**src/rtl/sha_pkg.sv**
```systemverilog
// rtl/sha_pkg.sv - shared types and rate lookups for the SHA-3 block packer
package sha_pkg;

    typedef enum logic [1:0] {
        SHA224 = 2'd0,
        SHA256 = 2'd1,
        SHA384 = 2'd2,
        SHA512 = 2'd3
    } mode_e;

    typedef enum logic [1:0] {
        FILL   = 2'd0,
        EMIT   = 2'd1,
        PADBLK = 2'd2
    } state_e;

    typedef logic [4:0][4:0][63:0] lane_t;

    localparam int STATE_BITS  = 1600;
    localparam int STATE_BYTES = 200;

    function automatic int rate_bits(input mode_e m);
        case (m)
            SHA224:  return 1152;
            SHA256:  return 1088;
            SHA384:  return 832;
            default: return 576;
        endcase
    endfunction

    function automatic int rate_words(input mode_e m, input int dw);
        return rate_bits(m) / dw;
    endfunction

endpackage

```
**src/rtl/sha_pad_gen.sv**
```systemverilog
// rtl/sha_pad_gen.sv - combinational SHA-3 pad mask (0x06 at byte L, 0x80 at last rate byte)
module sha_pad_gen
    import sha_pkg::*;
(
    input  logic [7:0] len_bytes,
    input  mode_e      mode,
    input  logic       pad_only,
    output lane_t      mask
);

    logic [STATE_BITS-1:0] mask_flat;
    logic [7:0]            l_eff;
    int                    rate_last;

    always_comb begin
        mask_flat = '0;
        l_eff     = pad_only ? 8'd0 : len_bytes;
        rate_last = rate_bits(mode) / 8 - 1;
        // Both marks XOR so a shared byte becomes 0x86.
        for (int b = 0; b < STATE_BYTES; b++) begin
            if (b == int'(l_eff)) mask_flat[8*b +: 8] = mask_flat[8*b +: 8] ^ 8'h06;
            if (b == rate_last)   mask_flat[8*b +: 8] = mask_flat[8*b +: 8] ^ 8'h80;
        end
        mask = mask_flat;
    end

endmodule

```
**src/rtl/sha_block_pack.sv**
```systemverilog
// rtl/sha_block_pack.sv - packs a byte-swapped message stream into padded 1600-bit Keccak blocks; SHA_PACK_TKEEP_EN adds S_TKEEP on the last word
module sha_block_pack
    import sha_pkg::*;
#(
    parameter int DATA_WIDTH = 16,
    parameter int MAX_WORDS  = 1600 / DATA_WIDTH
) (
    input  logic                    ACLK,
    input  logic                    ARESET,
    input  logic [DATA_WIDTH-1:0]   S_TDATA,
    input  logic                    S_TVALID,
    output logic                    S_TREADY,
    input  logic                    S_TLAST,
    input  logic [1:0]              S_TUSER,
`ifdef SHA_PACK_TKEEP_EN
    input  logic [DATA_WIDTH/8-1:0] S_TKEEP,
`endif
    output lane_t                   Block,
    output logic                    Block_valid,
    input  logic                    Block_ready,
    output logic                    Block_last,
    output logic [1:0]              Block_mode
);

    localparam int BPW = DATA_WIDTH / 8;
    localparam int CW  = $clog2(MAX_WORDS + 1);

    state_e                state_q, state_d;
    logic [CW-1:0]         cnt_q, cnt_d;
    logic [STATE_BITS-1:0] blk_q, blk_d;
    logic                  last_q, last_d;
    mode_e                 mode_q, mode_d;
    logic                  pend_q, pend_d;
    logic                  in_msg_q, in_msg_d;

    mode_e                 mode_eff;
    logic [CW-1:0]         rw_last;
    logic [DATA_WIDTH-1:0] word_sw;
    logic [7:0]            kept;
    logic                  full_word;
    logic [7:0]            pad_len;
    lane_t                 pad_mask;

    // Mode is taken live from S_TUSER only until the first word of a message lands.
    assign mode_eff  = in_msg_q ? mode_q : mode_e'(S_TUSER);
    assign rw_last   = CW'(rate_words(mode_eff, DATA_WIDTH) - 1);
    assign full_word = (kept == 8'(BPW));
    assign pad_len   = 8'(int'(cnt_q) * BPW) + kept;

    always_comb begin
        for (int k = 0; k < DATA_WIDTH / 16; k++) begin
            word_sw[16*k +: 8]     = S_TDATA[16*k+8 +: 8];
            word_sw[16*k+8 +: 8]   = S_TDATA[16*k +: 8];
        end
`ifdef SHA_PACK_TKEEP_EN
        if (S_TLAST) begin
            kept = '0;
            for (int j = 0; j < BPW; j++) kept = kept + 8'(S_TKEEP[j]);
        end else begin
            kept = 8'(BPW);
        end
        for (int j = 0; j < BPW; j++) begin
            if (8'(j) >= kept) word_sw[8*j +: 8] = '0;
        end
`else
        kept = 8'(BPW);
`endif
    end

    sha_pad_gen u_pad_gen (
        .len_bytes (pad_len),
        .mode      (mode_eff),
        .pad_only  (state_q == PADBLK),
        .mask      (pad_mask)
    );

    always_comb begin
        state_d  = state_q;
        cnt_d    = cnt_q;
        blk_d    = blk_q;
        last_d   = last_q;
        mode_d   = mode_q;
        pend_d   = pend_q;
        in_msg_d = in_msg_q;
        case (state_q)
            FILL: begin
                if (S_TVALID) begin
                    if (!in_msg_q) mode_d = mode_e'(S_TUSER);
                    in_msg_d = 1'b1;
                    blk_d[DATA_WIDTH*cnt_q +: DATA_WIDTH] = word_sw;
                    if (S_TLAST && (cnt_q != rw_last || !full_word)) begin
                        blk_d   = blk_d ^ pad_mask;
                        state_d = EMIT;
                        last_d  = 1'b1;
                    end else if (cnt_q == rw_last) begin
                        // A message ending exactly on a full block needs a separate pad-only block.
                        state_d = EMIT;
                        last_d  = 1'b0;
                        pend_d  = S_TLAST;
                    end else begin
                        cnt_d = cnt_q + 1'b1;
                    end
                end
            end
            EMIT: begin
                if (Block_ready) begin
                    blk_d  = '0;
                    cnt_d  = '0;
                    last_d = 1'b0;
                    if (pend_q) begin
                        state_d = PADBLK;
                    end else begin
                        state_d = FILL;
                        if (last_q) in_msg_d = 1'b0;
                    end
                end
            end
            PADBLK: begin
                blk_d   = pad_mask;
                pend_d  = 1'b0;
                last_d  = 1'b1;
                state_d = EMIT;
            end
            default: state_d = FILL;
        endcase
    end

    always_ff @(posedge ACLK) begin
        if (ARESET) begin
            state_q  <= FILL;
            cnt_q    <= '0;
            blk_q    <= '0;
            last_q   <= 1'b0;
            mode_q   <= SHA224;
            pend_q   <= 1'b0;
            in_msg_q <= 1'b0;
        end else begin
            state_q  <= state_d;
            cnt_q    <= cnt_d;
            blk_q    <= blk_d;
            last_q   <= last_d;
            mode_q   <= mode_d;
            pend_q   <= pend_d;
            in_msg_q <= in_msg_d;
        end
    end

    assign S_TREADY    = (state_q == FILL) && !ARESET;
    assign Block_valid = (state_q == EMIT) && !ARESET;
    assign Block       = blk_q;
    assign Block_last  = last_q;
    assign Block_mode  = mode_q;

endmodule

```
**config.mk**
```make
export PLATFORM = asap7
export DESIGN_NAME = sha_block_pack
export DESIGN_NICKNAME = d
export VERILOG_FILES = /design/src/rtl/sha_pkg.sv /design/src/rtl/sha_pad_gen.sv /design/src/rtl/sha_block_pack.sv
export SDC_FILE = /design/constraint.sdc
export NUM_CORES = 2
export LEC_CHECK = 0
export BUFFER_PORTS_ARGS = -buffer_cell BUFx4_ASAP7_75t_R
export CAP_MARGIN = 20
export CORE_ASPECT_RATIO = 1.5
export CORE_MARGIN = 1.5
export CORE_UTILIZATION = 25
export CORNER = TC
export CTS_CLUSTER_DIAMETER = 8
export DETAILED_ROUTE_END_ITERATION = 6
export GPL_ROUTABILITY_DRIVEN = 0
export PLACE_DENSITY = 0.5
export SLEW_MARGIN = 15
export SYNTH_ARGS = -nofsm -noshare
export SYNTH_HDL_FRONTEND = slang
export SYNTH_HIERARCHICAL = 1
export SYNTH_MINIMUM_KEEP_SIZE = 0
export SYNTH_SLANG_ARGS = --single-unit
```
**constraint.sdc**
```tcl
# times in ps, capacitances in fF
create_clock -name ACLK -period 630 [get_ports ACLK]
set_input_delay 31.5 -clock ACLK [delete_from_list [all_inputs] [get_ports ACLK]]
set_output_delay 31.5 -clock ACLK [all_outputs]
set_load 1 [all_outputs]
```
==> flow_summary.ini <==
[setup_path]
crit_type = register to register
worstPathMaxFanout = 102
crit_chain = INVx3, AND5x1, OAI21x1, BUFx6f, BUFx10, BUFx24, OA211x2, XNOR2x1, AO221x1, OA211x2
crit_path_start_kind = register
cpMostUsedCell = OA211x2
max_stage_delay_ps = 96
worst_ep_required_time_ps = 763
slowest_stage = DFFHQNx3
crit_path_end_kind = register
cp.arrival_ps = 752

[logic_synthesis]
ys.flop_type = DFFHQNx1
synthCells = 18280
synthTopCellsByArea = DFFHQNx1 22%, OA211x2 13%, BUFx2 11%
synth-seq-cells = 1614
yosys_warnings = 33
async_reset_ff_frac = 0
synth_top_cell_area_share = 0.2232
yosysSeqAreaShare = 0.2232
yosysTopAreaCell = DFFHQNx1
synth_area_mm2 = 0.002109
synth.distinct_cells = 48
syn_area_per_cell_um2 = 0.1154

[clocking]
clock_sinks = 1614
cts_buffers = 183
clock_latency_ps = 148
htreeDepth = 4
clk_path_buf_depth = 4
cts_resized = 0
clk_pin_slew_ps = 13
cts_setup_buffers = 0
cts_root_buf = BUFx24
tritoncts = done

[timing]
setup_viol = 0
setup_tns_ps = 0
slew_violations = 76
hold_violations = 0
max_freq_ghz = 1.616
final.min_clock_period_ps = 619.0
fin_skew_ps = 20.63
finalCritPeriodShare = 0.9825
grt_setup_unrepaired = false
worst_pin_slew_ps = 413.2
max-slew-margin-rel = -0.2912

[floorplanning]
die_h_um = 115.5
die_w_um = 77.99
io_pins = 1628
coreArea_mm2 = 0.008419
start_util = 0.2505
rows = 416
dieArea_mm2 = 0.009007

[grt]
grt_overflow = 0
grtUsageTotal = 0.1363
grt_max_degree = 169
grt_pass1_vias = 157700
grt_first_pass_wirelength_um = 138300

[worst_hold_path]
holdCritPathClass = input port to register

[final_layout]
utilization = 0.2734
num_antenna_cells = 0
areaGrowthSynthToFinish_pct = 9.149
nets = 18560
drive_gt1_frac = 0.4170

[placement]
io_buffers = 1627
hpwl_um = 76220

[routing]
drt.antenna.violating_nets = 0
vias = 189900
dr.first_iter.drc_count = 6000
drc = 0
firstDrtPassIters = 7
post_drt_wl_per_cell_um = 5.443
wirelength_um = 108500
via_per_inst = 9.521

[power_and_ir_drop]
leakage_nw = 2137
cellPowerDensity_mw_per_mm2 = 5671
peakVddDrop_mv = 3.638
totalPowerFinal_w = 0.01305

[flow_run]
cap_violations = 0

[run_status]
status = finished, violations left
violations = slew limit
cell usage after synthesis, types with 78 or more instances:
cell,number
OAI21x1,148
OA21x2,932
AO221x1,1036
AND5x1,162
DFFHQNx1,1614
OA22x2,139
OR5x1,162
XNOR2x1,448
OR4x1,182
AOI21x1,227
BUFx2,3202
OA211x2,2408
AO21x1,1808
AND3x1,497
NAND2x1,435
OR3x1,273
OAI22x1,88
AND4x1,215
AOI221x1,78
AO32x1,120
XOR2x2,189
INVx1,1853
BUFx3,186
AND2x2,662
XNOR2x2,647
NOR2x1,330
report_power, final:
part	total, W	switching, W	internal [W]	leakage, nW
Clock	0.00528	0.00182	0.00346	169
Combinational	0.00408	0.00202	0.00206	1600
Sequential	0.00370	0.000179	0.00352	366
state kept, by name, summed over array words and instances, names as in the netlist:
register and cells:
Block 1600, Block_last 1, Block_mode 2, cnt_q 7
in_msg_q 1, pend_q 1, state_q 2
final timing paths:
path,depth (start not counted),slack (ps),from,end
setup / recovery,10,11,cnt_q[6]$_SDFFE_PP0P_,Block[977]$_SDFFE_PP0P_
hold / removal,7,45,S_TDATA[14],Block[630]$_SDFFE_PP0P_
setup reg to reg,10,11,cnt_q[6]$_SDFFE_PP0P_,Block[977]$_SDFFE_PP0P_
hold reg to reg,2,66,Block[177]$_SDFFE_PP0P_,Block[177]$_SDFFE_PP0P_
cell usage in the layout (no fill, tap or decap), drive strengths merged, types with 32 or more instances in the layout:
master,n
AND2,663
AND3,499
AND4,230
AND5,165
AO21,1808
AO221,1036
AO32,120
AOI21,227
AOI22,36
AOI221,78
BUF,2570
CKINVDC,47
DFFHQN,1614
INV,1913
NAND2,437
NOR2,331
OA21,932
OA211,2408
OA22,139
OA33,32
OAI21,148
OAI22,88
OR2,43
OR3,273
OR4,182
OR5,162
TIELO,1197
XNOR2,1095
XOR2,189
layer usage:
metal	vias to the layer above	track usage	wire, µm	share of wire
M7	-	0.001931	200	0.0018
M6	33	0.0007995	81	0.00075
M5	54	0.05646	7533	0.069
M4	2137	0.08354	17190	0.16
M3	16750	0.2632	49290	0.45
M2	107700	0.2660	34220	0.32
M1	63150	-	-	-
area by class of cell:
cell class                      count  area [µm²]
Inverter                         1860       82.16
Fill cell                       37670        6117
Clock buffer                      237       92.96
Timing Repair Buffer             2333       247.1
Multi-Input combinational cell  11350        1298
Tap cell                         1250       36.45
Clock inverter                    100       22.44
Sequential cell                  1614       470.8
Tie cell                         1197       52.36
worst max-delay path: cells and delay by family, from the launching register on:
kind / cells / cell delay, ps
flops: 1 / 96
xor+xnor: 1 / 22
compound gates: 4 / 162
buf+inv: 4 / 194
simple gates: 1 / 57
per-stage QoR:
| step | cell area [µm²] | setup slack [ps] | cells | hold slack, ps |
|---|---|---|---|---|
| finish | 2302 | 11.00 | 19940 | 44.98 |
| global route | 2302 | 11.61 | 19940 | 33.98 |
| CTS | 2297 | 49.36 | 19930 | 1.556 |
| detailed placement | 2177 | 65.02 | 19530 | 63.61 |
| global placement | 2175 | 67.87 | 19530 | 64.18 |
| floorplan | 2161 | 90.75 | 19480 | 60.26 |
cell families (layout without fill, tap and decap cells):
logic type      Yosys count  in the layout  synth area share
xor+xnor               1284           1284            0.1007
simple gates           2997           2997            0.1327
other cells               2           1197        0.00004148
buf+inv                5317           4530            0.1616
flops                  1614           1614            0.2232
compound gates         7068           7068            0.3818
what timing repair did:
item,in CTS,in global routing
setup endpoints to repair,0,0
hold buffers,59,0
endpoints found under the hold margin,164,0
(Power assumes the default switching activity.)
